**src/rtl/unidade_load_store.sv**
```systemverilog
// Load/store sequencer between the core memory stage and a word-only data memory.
// Sub-word stores are done as read-modify-write; loads are lane-selected and extended.
module unidade_load_store #(
  parameter int unsigned IDX_W           = 10,
  parameter bit          ERR_ON_MISALIGN = 1'b1
) (
  input  logic        clk,
  input  logic        rst,
  input  logic        req,
  input  logic        we,
  input  logic [2:0]  funct3,
  input  logic [31:0] addr,
  input  logic [31:0] wdata,
  output logic        ready,
  output logic        resp_valid,
  output logic [31:0] rdata,
  output logic        err,
  output logic [31:0] mem_addr,
  output logic [31:0] mem_wd,
  output logic        mem_wr,
  input  logic [31:0] mem_rd
);

  localparam int unsigned DATA_W = 32;
  localparam int unsigned HALF_W = 16;
  localparam int unsigned BYTE_W = 8;

  localparam logic [2:0] F_B  = 3'b000;
  localparam logic [2:0] F_H  = 3'b001;
  localparam logic [2:0] F_W  = 3'b010;
  localparam logic [2:0] F_BU = 3'b100;
  localparam logic [2:0] F_HU = 3'b101;

  typedef enum logic [2:0] {
    S_IDLE,
    S_RD,
    S_RMW_RD,
    S_WR,
    S_ERR,
    S_RESP
  } state_e;

  state_e              state_q, state_d;
  logic                ready_q, ready_d;
  logic                resp_valid_q, resp_valid_d;
  logic                err_q, err_d;
  logic [DATA_W-1:0]   rdata_q, rdata_d;
  logic [DATA_W-1:0]   mem_addr_q, mem_addr_d;
  logic [DATA_W-1:0]   mem_wd_q, mem_wd_d;
  logic                mem_wr_q, mem_wr_d;
  logic [2:0]          funct3_q, funct3_d;
  logic [1:0]          off_q, off_d;
  logic [HALF_W-1:0]   wlo_q, wlo_d;

  logic                is_half_c;
  logic                is_word_c;
  logic                legal_c;
  logic                misal_c;
  logic                unused_addr_hi;

  // Word-index bits above IDX_W never reach the memory.
  assign unused_addr_hi = ^addr[31:IDX_W+2];

  // Select the addressed lane of a read word and extend it to 32 bits.
  function automatic logic [DATA_W-1:0] load_extract(
    input logic [DATA_W-1:0] w,
    input logic [1:0]        off,
    input logic [2:0]        f3
  );
    logic [BYTE_W-1:0] b;
    logic [HALF_W-1:0] h;
    b = BYTE_W'(w >> {off, 3'b000});
    h = HALF_W'(w >> {off[1], 4'b0000});
    case (f3)
      F_B:     return {{(DATA_W-BYTE_W){b[BYTE_W-1]}}, b};
      F_H:     return {{(DATA_W-HALF_W){h[HALF_W-1]}}, h};
      F_BU:    return DATA_W'(b);
      F_HU:    return DATA_W'(h);
      default: return w;
    endcase
  endfunction

  // Overlay the store byte/half onto the word read back from memory.
  function automatic logic [DATA_W-1:0] store_merge(
    input logic [DATA_W-1:0] w,
    input logic [1:0]        off,
    input logic [2:0]        f3,
    input logic [HALF_W-1:0] d
  );
    logic [DATA_W-1:0] m;
    logic [DATA_W-1:0] v;
    if (f3[1:0] == 2'b01) begin
      m = DATA_W'(32'h0000_FFFF) << {off[1], 4'b0000};
      v = DATA_W'(d) << {off[1], 4'b0000};
    end else begin
      m = DATA_W'(32'h0000_00FF) << {off, 3'b000};
      v = DATA_W'(d[BYTE_W-1:0]) << {off, 3'b000};
    end
    return (w & ~m) | v;
  endfunction

  // Decode of the request currently presented on the inputs.
  always_comb begin
    is_half_c = (funct3[1:0] == 2'b01);
    is_word_c = (funct3[1:0] == 2'b10);
    if (we) begin
      legal_c = (funct3 == F_B) || (funct3 == F_H) || (funct3 == F_W);
    end else begin
      legal_c = (funct3 == F_B) || (funct3 == F_H) || (funct3 == F_W) ||
                (funct3 == F_BU) || (funct3 == F_HU);
    end
    misal_c = (is_half_c && addr[0]) || (is_word_c && (addr[1:0] != 2'b00));
  end

  // Next state and next register values.
  always_comb begin
    state_d      = state_q;
    resp_valid_d = 1'b0;
    err_d        = 1'b0;
    rdata_d      = rdata_q;
    mem_addr_d   = mem_addr_q;
    mem_wd_d     = mem_wd_q;
    mem_wr_d     = 1'b0;
    funct3_d     = funct3_q;
    off_d        = off_q;
    wlo_d        = wlo_q;

    case (state_q)
      S_IDLE: begin
        if (req) begin
          funct3_d = funct3;
          off_d    = addr[1:0];
          wlo_d    = wdata[HALF_W-1:0];
          if (!legal_c || (ERR_ON_MISALIGN && misal_c)) begin
            state_d = S_ERR;
          end else begin
            mem_addr_d = DATA_W'(addr[IDX_W+1:2]);
            if (!we) begin
              state_d = S_RD;
            end else if (funct3 == F_W) begin
              state_d  = S_WR;
              mem_wd_d = wdata;
              mem_wr_d = 1'b1;
            end else begin
              state_d = S_RMW_RD;
            end
          end
        end
      end
      S_RD: begin
        rdata_d      = load_extract(mem_rd, off_q, funct3_q);
        resp_valid_d = 1'b1;
        state_d      = S_RESP;
      end
      S_RMW_RD: begin
        mem_wd_d = store_merge(mem_rd, off_q, funct3_q, wlo_q);
        mem_wr_d = 1'b1;
        state_d  = S_WR;
      end
      S_WR: begin
        resp_valid_d = 1'b1;
        state_d      = S_RESP;
      end
      S_ERR: begin
        resp_valid_d = 1'b1;
        err_d        = 1'b1;
        state_d      = S_RESP;
      end
      S_RESP: begin
        state_d = S_IDLE;
      end
      default: begin
        state_d = S_IDLE;
      end
    endcase

    ready_d = (state_d == S_IDLE);
  end

  // Async reset clears mem_wr immediately since the memory writes on level.
  always_ff @(posedge clk or posedge rst) begin
    if (rst) begin
      state_q      <= S_IDLE;
      ready_q      <= 1'b1;
      resp_valid_q <= 1'b0;
      err_q        <= 1'b0;
      rdata_q      <= '0;
      mem_addr_q   <= '0;
      mem_wd_q     <= '0;
      mem_wr_q     <= 1'b0;
      funct3_q     <= '0;
      off_q        <= '0;
      wlo_q        <= '0;
    end else begin
      state_q      <= state_d;
      ready_q      <= ready_d;
      resp_valid_q <= resp_valid_d;
      err_q        <= err_d;
      rdata_q      <= rdata_d;
      mem_addr_q   <= mem_addr_d;
      mem_wd_q     <= mem_wd_d;
      mem_wr_q     <= mem_wr_d;
      funct3_q     <= funct3_d;
      off_q        <= off_d;
      wlo_q        <= wlo_d;
    end
  end

  assign ready      = ready_q;
  assign resp_valid = resp_valid_q;
  assign err        = err_q;
  assign rdata      = rdata_q;
  assign mem_addr   = mem_addr_q;
  assign mem_wd     = mem_wd_q;
  assign mem_wr     = mem_wr_q;

endmodule
```
**config.mk**
```make
export PLATFORM = asap7
export DESIGN_NAME = unidade_load_store
export DESIGN_NICKNAME = d
export VERILOG_FILES = /design/src/rtl/unidade_load_store.sv
export SDC_FILE = /design/constraint.sdc
export NUM_CORES = 1
export LEC_CHECK = 0
export BUFFER_PORTS_ARGS = -buffer_cell BUFx2_ASAP7_75t_R
export CAP_MARGIN = 40
export CORE_ASPECT_RATIO = 0.9
export CORE_MARGIN = 1
export CORE_UTILIZATION = 40
export CORNER = TC
export CTS_BUF_LIST = BUFx4_ASAP7_75t_R
export CTS_CLUSTER_SIZE = 10
export DETAILED_ROUTE_END_ITERATION = 16
export GPL_TIMING_DRIVEN = 0
export PLACE_DENSITY = 0.73
export SETUP_SLACK_MARGIN = 2.0
export SYNTH_ARGS = -nofsm -noshare
export SYNTH_HDL_FRONTEND = slang
export SYNTH_SLANG_ARGS = --single-unit
```
**constraint.sdc**
```tcl
# times in ps, capacitances in fF
create_clock -name clk -period 1149 [get_ports clk]
set_input_delay 114.9 -clock clk [delete_from_list [all_inputs] [get_ports clk]]
set_output_delay 114.9 -clock clk [all_outputs]
set_load 0.5 [all_outputs]
```
## Word-level counts from Yosys, hierarchy flattened

Cells that the tools add are included.

- Output and inout port bits: 100
- Logic and storage cells: 81
- Bits of input ports: 103
- Register bits after elaboration: 102

- Bitwise operators: 4
- Shift operators: 6
- Reduce and logical (&&, ||, !) cells: 19
- Multiplexer cells: 23
- Equal/unequal tests: 18

Operators with widths:

| kind | count |
|---|---|
| 32-bit two-way mux | 8 |
| 32-bit case mux with 4 select lines | 1 |
| 32-bit case mux with 2 select lines | 1 |
| 32-bit bitwise AND | 1 |
| 32-bit inverter | 1 |
| 32-bit bitwise OR | 1 |
| 16-bit by 5-bit left shift with 32-bit output | 1 |
| 16-bit by 5-bit left shift with 32-bit output (first input constant) | 1 |
| 8-bit by 5-bit left shift with 32-bit output | 1 |
| 8-bit by 5-bit left shift with 32-bit output (first input constant) | 1 |
| 32-bit by 5-bit >> shifter with 16-bit output | 1 |
| 32-bit by 5-bit >> shifter with 8-bit output | 1 |
| 3-bit == test (second input constant) | 5 |
| 3-bit zero test | 4 |
| 3-bit by 1-bit == test with 1-bit output (second input constant) | 3 |
| 3-bit by 2-bit == test with 1-bit output (second input constant) | 3 |
| 3-bit case mux with 3 select lines | 1 |
| 1-bit two-way mux | 8 |
| 2-bit inequality test (second input constant) | 4 |
| 1-bit logical OR | 6 |
| 3-bit two-way mux | 2 |
| 5-bit AND reduction | 1 |
| 2-bit by 1-bit == test with 1-bit output (second input constant) | 2 |
| 2-bit nonzero test | 2 |
| 9 further kinds | 10 |

## Depth between registers and ports, before layout

Gate-level depths: netlist of the first run.

- Word-level depth: 12
- Gate-level depth with buffers: 7
- Gate-level depth less buffers: 6

## Worst setup path after synthesis of the first run

No wires, ideal clock.

- Kind: input-to-reg
- From: in funct3[2]
- To: reg mem_wd_q[10] (netlist: mem_wd[10])
- Arrival time: 326.5 ps
- Setup time: 20.8 ps
- Stages: 7
- Path slack: 801.6 ps
- Buffers on the path: 1
- Data required time: 1128.2 ps
- Cell sequence: OR4x1 > NAND2x2 > AND5x2 > NOR2x2 > INVx4 > BUFx12f > OA222x2

- Cells in the longest elaborated chain, start to end: 10
- Elaborated cells between the ends (all ways): 15
- Those cells by class: 6 x eq/ne; 1 x mux; 8 x reduce/logical

Ends and longest elaborated chain:

| what | RTL line | text |
|---|---|---|
| start: declaration | 11 | `input logic [2:0] funct3,` |
| 3-bit by 1-bit == test with 1-bit output or 3-bit zero test (tied branches) | 107, 109 |  |
| 1-bit logical OR (2 in a row) | 107, 109 |  |
| 1-bit logical OR | 109 | `legal_c = (funct3 == F_B) \|\| (funct3 == F_H) \|\| (funct3 == F_W) \|\|` |
| 1-bit logical OR | 110 | `(funct3 == F_BU) \|\| (funct3 == F_HU);` |
| 1-bit two-way mux | 106 | `if (we) begin` |
| 1-bit zero test | 134 | `if (!legal_c \|\| (ERR_ON_MISALIGN && misal_c)) begin` |
| 1-bit logical OR | 134 |  |
| 2-bit inequality test (no line) | -- |  |
| 5-bit AND reduction (no line) (*) | -- |  |
| end signal: assignment | 201 | `mem_wd_q <= mem_wd_d;` |
| end: declaration | 49 | `logic [DATA_W-1:0] mem_wd_q, mem_wd_d;` |

Mark *: on every way between the ends. The rest lies on a longest branch, timed or not.
A chain may end at the register's enable or synchronous reset.

## Worst setup path in the final report of the first run

- From: reg state_q[2]
- To: reg mem_wd_q[11] (netlist: mem_wd[11])

- Cells in the longest elaborated chain, start to end: 3
- Elaborated cells between the ends (all ways): 9
- Those cells by class: 5 x eq/ne; 1 x mux; 3 x reduce/logical

Ends and longest elaborated chain:

| what | RTL line | text |
|---|---|---|
| start: declaration | 43 | `state_e state_q, state_d;` |
| start signal: assignment | 195 | `state_q <= state_d;` |
| 3-bit by 2-bit == test with 1-bit output or 3-bit zero test (tied branches) | 128 | `case (state_q)` |
| 2-bit nonzero test (no line) or 2-bit inequality test (tied branches) | -- |  |
| 5-bit AND reduction (no line) | -- |  |

Parallel ways exist; a longest one is shown, timed or not.

==> results of run 1 <==
cells by family (layout without fill, tap and decap cells):
family                 Yosys count  after routing  synth area share, %
DFF                            102            102                 44.1
other                            2            124               0.0998
AOI/OAI and AO/OA              236            236                 30.7
and+or+nand+nor                137            137                 14.3
buffers and inverters          167            345                 10.8
power by group through the flow:
| stage | clock network, mW | logic [mW] | registers (mW) |
|---|---|---|---|
| floorplan | 0 | 0.264 | 0.199 |
| global placement | 0 | 0.340 | 0.203 |
| detailed placement | 0 | 0.342 | 0.203 |
| CTS | 0.0549 | 0.344 | 0.200 |
| global route | 0.0576 | 0.362 | 0.202 |
| finish | 0.0539 | 0.344 | 0.200 |
cell usage in the layout, fill, tap and decap left out, types with 3 or more instances in the layout:
master and count:
INVx3 3, AO221x1 20, INVx1 100, OR3x1 17, AOI21x1 14, OA22x2 7, NAND2x1 26, OA21x2 90
OR4x1 3, BUFx4 10, OA211x2 14, BUFx2 222, OR2x2 17, AND2x2 31, AOI22x1 15, AND3x1 36
AO21x1 56, DFFASRHQNx1 102, TIEHIx1 102, TIELOx1 22, OA222x2 16
through the flow:
step,setup WS (ps),instance area [um2]
6_report,797,110
5_1_grt,786,110
4_1_cts,800,110
3_5_place_dp,745,108
3_3_place_gp,524,108
2_1_floorplan,645,93.0
sequential cells by signal, indices dropped and copies added (netlist names):
name / count
off_q: 2
rdata: 32
wlo_q: 16
funct3_q: 3
state_q: 3
err: 1
resp_valid: 1
ready: 1
mem_wr: 1
mem_addr: 10
mem_wd: 32
worst min-delay path by stage:
stage / startpoint / endpoint / slack (ps) / cells after the start
after floorplan: rdata[5]$_DFFE_PP0P_ / rdata[5]$_DFFE_PP0P_ / 55 / 1
after global routing: rst / mem_addr[1]$_DFFE_PP0P_ / 56 / 2
after detailed placement: rdata[5]$_DFFE_PP0P_ / rdata[5]$_DFFE_PP0P_ / 57 / 1
after global placement: rdata[5]$_DFFE_PP0P_ / rdata[5]$_DFFE_PP0P_ / 57 / 1
after CTS: rdata[5]$_DFFE_PP0P_ / rdata[5]$_DFFE_PP0P_ / 56 / 1
final: rdata[5]$_DFFE_PP0P_ / rdata[5]$_DFFE_PP0P_ / 55 / 1
cells in the mapped netlist, types with 15 or more instances:
cell type    count
AND2x2          31
AND3x1          36
AO21x1          56
AO221x1         20
AOI22x1         15
BUFx2           62
DFFASRHQNx1    102
INVx1          101
NAND2x1         26
OA21x2          90
OA222x2         16
OR2x2           17
OR3x1           17
layout make-up:
type                       count  area [um2]  share of cell area [%]
buffer                        65        4.96                    4.51
clock buffer                  10        1.02                   0.929
clock inverter                 6       0.452                   0.411
inverter                     102        4.53                    4.13
multi-input combinational    373        39.4                    35.9
sequential                   102        38.7                    35.2
tap                          102        2.97                    2.71
tie                          124        5.42                    4.94
timing repair buffer         162        12.4                    11.3
worst max-delay path: cells and delay by family, from the launching register on:
family,cells,cell delay (ps)
flops,1,86
simple gates,4,166
compound gates,1,34
buf+inv,2,46
per-layer routing:
metal	track usage [%]	part of all wire [%]	up-vias
M7	0	0	-
M6	0	0	0
M5	3.48	5.5	0
M4	4.26	14	111
M3	17.8	45	599
M2	23.2	35	3828
M1	-	-	2663
==> flow_metrics.tcl, run 1 <==
set metrics [dict create \
    avgSynthCellArea_um2 0.136 \
    end_kind "flip-flop" \
    worst_slew_margin_rel_pct 72.1 \
    cts.repair_timing.setup_buffer_count 0 \
    cts_tree "done" \
    detailroute.via_count 7201 \
    worst_hold_slack_ps 55.3 \
    internal-power_uw 370 \
    drv_slew 0 \
    cp-endpoint "mem_wd[11]$_DFFE_PP0P_" \
    r2r.worst_path.cells 7 \
    timing.rr.end "mem_wd[11]$_DFFE_PP0P_" \
    share_clk_of_total_power_pct 9.0 \
    floorplan.die_area_um2 282 \
    gr-usage-all-layers_pct 9.82 \
    post_synth_main_area_contributors "DFFASRHQNx1 44%, OA21x2 10%, AO21x1 5.6%" \
    start_util_pct 40.9 \
    run_status "completed" \
    r2r_start "state_q[2]$_DFF_PP0_" \
    totalNegativeSetupSlack_ps 0 \
    numClockSinks 102 \
    crit_required_ps 1201 \
    drt-vias-per-instance 6.88 \
    stdcell_count 1046 \
    final_min_period_over_clock_period_pct 30.7 \
    place.gp.congestion 0.555 \
    die_height_um 16.0 \
    timing.final.crit_period_ps 352 \
    post_cts.resized_instances 0 \
    crit_path_max_fanout 10 \
    postSynth.topFlopCell "DFFASRHQNx1" \
    core_um2 214 \
    cap_viol_max_count 0 \
    total_switching_power_uw 227 \
    pwr_density_cell_nw_per_um2 5430 \
    synth_top_cell_by_area "DFFASRHQNx1" \
    m2_length_um 805 \
    power.combinational.fraction_pct 57.6 \
    diodes 0 \
    synth.top_cell.area_share_pct 44.1 \
    cell_breakdown_of_the_critical_path "AND3x4 -> AND2x2 -> AND5x2 -> NOR2x2 -> INVx4 -> BUFx12f -> OA222x2" \
    timing.critical_path.from_type "flip-flop" \
    i_o_buffers 160 \
    unrepaired_setup_endpoints_after_global_routing "false" \
    power.switching_fraction_pct 38.1 \
    syn2layout_area_growth_pct 25.4 \
    reg2reg_setup_slack_ps 797 \
    timing.critical_path.from "state_q[2]$_DFF_PP0_" \
    irDropWorstVdd_v 0.00160 \
    clk_transition_reported_paths_ps 29 \
    fin_worst_skew_ps 6.06 \
    synthesis.instances 644 \
    postLayoutCoreUtil_pct 51.3 \
    die_width_um 17.6 \
    dr.pass1.iters 4 \
    m3WireLength_mm 1.03 \
    clock-root-buffer "BUFx4" \
    cts_made_buffers 9 \
    grt_pass1_vias 6583 \
    crit_slowest_cell "DFFASRHQNx1" \
    p_leak_nw 78.0 \
    ys_ff_latch 102 \
    drt-wirelength-per-cell_um 2.20 \
    detail_route.wirelength_mm 2.30 \
    drt_drc_violations_left 0 \
    fmaxAchievable_mhz 2840 \
    warnings_from_yosys 1 \
    grt-ovfl-total 0 \
    ant_nets 0 \
    timing.final.hold_violations 0 \
    cts_hold_buffers 0 \
    async_flop_share_pct 100 \
    maximum_single_stage_delay_on_the_critical_path_ps 86 \
    ctsLongestPathBuffers 2 \
    post_synth_instance_area_um2 87.7 \
    final-setup-viol-count 0 \
    hpwlAfterDp_mm 1.84 \
    final_nets 1042 \
    finalPower_uw 597 \
    global_route_wire_length_before_repair_mm 3.50 \
    share_seq_of_total_power_pct 33.4 \
    worstSetupPathType "reg -> reg" \
    synth.yosys.seq_area_share_pct 44.1 \
    first_iter_violations 178 \
    ios 203 \
    floorplan.rows 51 \
    grt_max_degree 42 \
    drive_gt1_share_pct 45.1 \
    num-fill-cells 1197 \
    netlist-cell-type-count 31 \
    cp.arrival_ps 404 \
    wl_m4_um 332 \
    clkLatencyLatePin_ps 69 \
    htreeDepth 3 \
    holdCritPathClass "reg -> reg" \
    worstMarginPinSlew_ps 89.4 \
    post-place-cells 1030 \
]
No activity file was read; power rests on OpenSTA's default activity.
==> run 2, diff against run 1 <==
==> constraint.sdc (replaced) <==
# times in ps, capacitances in fF
create_clock -name clk -period 370 [get_ports clk]
set_input_delay 37 -clock clk [delete_from_list [all_inputs] [get_ports clk]]
set_output_delay 37 -clock clk [all_outputs]
set_load 0.5 [all_outputs]
==> run 2 against run 1 <==
Clock skew is 0.67 ps lower. Core utilization is 1.5 points higher. Clock power grew to 3.0 times the previous value. Sequential power grew to 3.1 times the previous value. Highest routed layer unchanged.
==> flow_metrics.tcl, run 2 (synthesis results as in run 1) <==
set metrics [dict create \
    ant_nets 0 \
    crit_required_ps 419 \
    drive_gt1_share_pct 47.7 \
    ctsLongestPathBuffers 2 \
    critical_path.top_delay_family "simple AND/OR/NAND/NOR gates" \
    groute.layer.m2.usage_pct 23.3 \
    path_buf_inv 2 \
    start_util_pct 40.9 \
    floorplan.die_area_um2 282 \
    holdCritPathClass "in -> async" \
    floorplan.rows 51 \
    global_route_wire_length_before_repair_mm 3.54 \
    die_width_um 17.6 \
    pwr_density_cell_nw_per_um2 16500 \
    hpwlAfterDp_mm 1.84 \
    i_o_buffers 160 \
    grt_util_m4_pct 3.38 \
    cap_viol_max_count 0 \
    crit_path_max_fanout 10 \
    total_switching_power_uw 706 \
    end_kind "flip-flop" \
    final-setup-viol-count 0 \
    final_nets 1089 \
    place.gp.congestion 0.565 \
    detail_route.wirelength_mm 2.34 \
    p_leak_nw 80.9 \
    timing.final.crit_period_ps 355 \
    diodes 0 \
    unrepaired_setup_endpoints_after_global_routing "false" \
    drt-vias-per-instance 6.72 \
    clkLatencyLatePin_ps 68 \
    fin_worst_skew_ps 5.39 \
    grt_pass1_vias 6840 \
    grt.m3_usage_pct 18.3 \
    cp.arrival_ps 403 \
    cts_tree "done" \
    postLayoutCoreUtil_pct 52.8 \
    numClockSinks 102 \
    worst_slew_margin_rel_pct 62.1 \
    global_routing_s_busiest_layer "M2" \
    share_clk_of_total_power_pct 8.6 \
    drv_slew 0 \
    internal-power_mw 1.16 \
    core_um2 214 \
    worstMarginPinSlew_ps 121 \
    leading_cell_type_in_the_layout_fill_and_taps_excluded "BUFx2" \
    power.switching_fraction_pct 37.9 \
    clock-root-buffer "BUFx4" \
    grt-ovfl-total 0 \
    htreeDepth 3 \
    first_iter_violations 163 \
    power.combinational.fraction_pct 58.1 \
    grt_max_degree 37 \
    detailroute.via_count 7348 \
    irDropWorstVdd_v 0.00499 \
    maximum_single_stage_delay_on_the_critical_path_ps 85 \
    most-common-layout-cells "269 x BUFx2, 102 x DFFASRHQNx1, 102 x TIEHIx1" \
    totalNegativeSetupSlack_ps 0 \
    final_min_period_over_clock_period_pct 95.8 \
    cts_made_buffers 9 \
    worstSetupPathType "reg -> reg" \
    timing.final.hold_violations 0 \
    post-route-cell-area_um2 113 \
    placed_area_um2 108 \
    cell_breakdown_of_the_critical_path "AND3x4 -> AND2x2 -> AND5x2 -> NOR2x2 -> INVx4 -> BUFx12f -> OA222x2" \
    crit_slowest_cell "DFFASRHQNx1" \
    drt_drc_violations_left 0 \
    clk_transition_reported_paths_ps 30 \
    gr-usage-all-layers_pct 9.95 \
    ios 203 \
    die_height_um 16.0 \
    fmaxAchievable_mhz 2820 \
    syn2layout_area_growth_pct 29.1 \
    share_seq_of_total_power_pct 33.3 \
    timing.critical_path.from_type "flip-flop" \
    run_status "completed" \
    dr.pass1.iters 4 \
    drt-wirelength-per-cell_um 2.14 \
]
[run 2: stage by stage]
step	hold slack, ps	total power, mW	cells	setup slack, ps
after CTS	2.86	1.86	1093	17.4
after detailed placement	57.9	1.70	1030	22.6
final	2.21	1.86	1093	15.4
after floorplan	45.0	1.44	766	61.5
after global routing	0.499	1.94	1093	6.11
after global placement	56.8	1.68	1028	26.5
[run 2: layer usage]
layer | vias up | wire [um]
M3 | 530 | 1050
M4 | 105 | 306
M2 | 3956 | 840
M5 | 0 | 137
M6 | 0 | 0
M1 | 2757 | -
M7 | - | 0
[run 2: worst min-delay path: stages]
cell,delay [ps]
BUFx2,15
BUFx2,19
INVx3,37
[run 2: repair_timing]
item,CTS,global route
hold buffers,47,0
setup buffers,0,0
hold endpoints to repair,85,0
resized for setup,0,0
[run 2: layout make-up]
class | count | area, um2
fill | 1222 | 101
multi-input combinational | 373 | 39.4
sequential | 102 | 38.7
timing repair buffer | 209 | 15.7
tie | 124 | 5.42
buffer | 65 | 4.96
inverter | 102 | 4.53
tap | 102 | 2.97
clock buffer | 10 | 1.02
clock inverter | 6 | 0.379
[run 2: worst paths after layout]
check                                          start  depth (start not counted)  slack (ps)                      end
worst min register to register  rdata[5]$_DFFE_PP0P_                          1          56     rdata[5]$_DFFE_PP0P_
min in group clk                            addr[11]                          3           5  mem_addr[9]$_DFFE_PP0P_
worst max register to register  state_q[2]$_DFF_PP0_                          7          15   mem_wd[11]$_DFFE_PP0P_
max in group asynchronous                        rst                          5         210          ready$_DFF_PP1_
worst max-delay path            state_q[2]$_DFF_PP0_                          7          15   mem_wd[11]$_DFFE_PP0P_
worst min-delay path                             rst                          3           2    rdata[27]$_DFFE_PP0P_
[run 2: power by group through the flow]
| stage | clock network, mW | logic, mW | registers [mW] |
|---|---|---|---|
| finish | 0.160 | 1.08 | 0.620 |
| global route | 0.171 | 1.14 | 0.628 |
| CTS | 0.162 | 1.08 | 0.620 |
| detailed placement | 0 | 1.06 | 0.630 |
| global placement | 0 | 1.06 | 0.630 |
| floorplan | 0 | 0.819 | 0.618 |
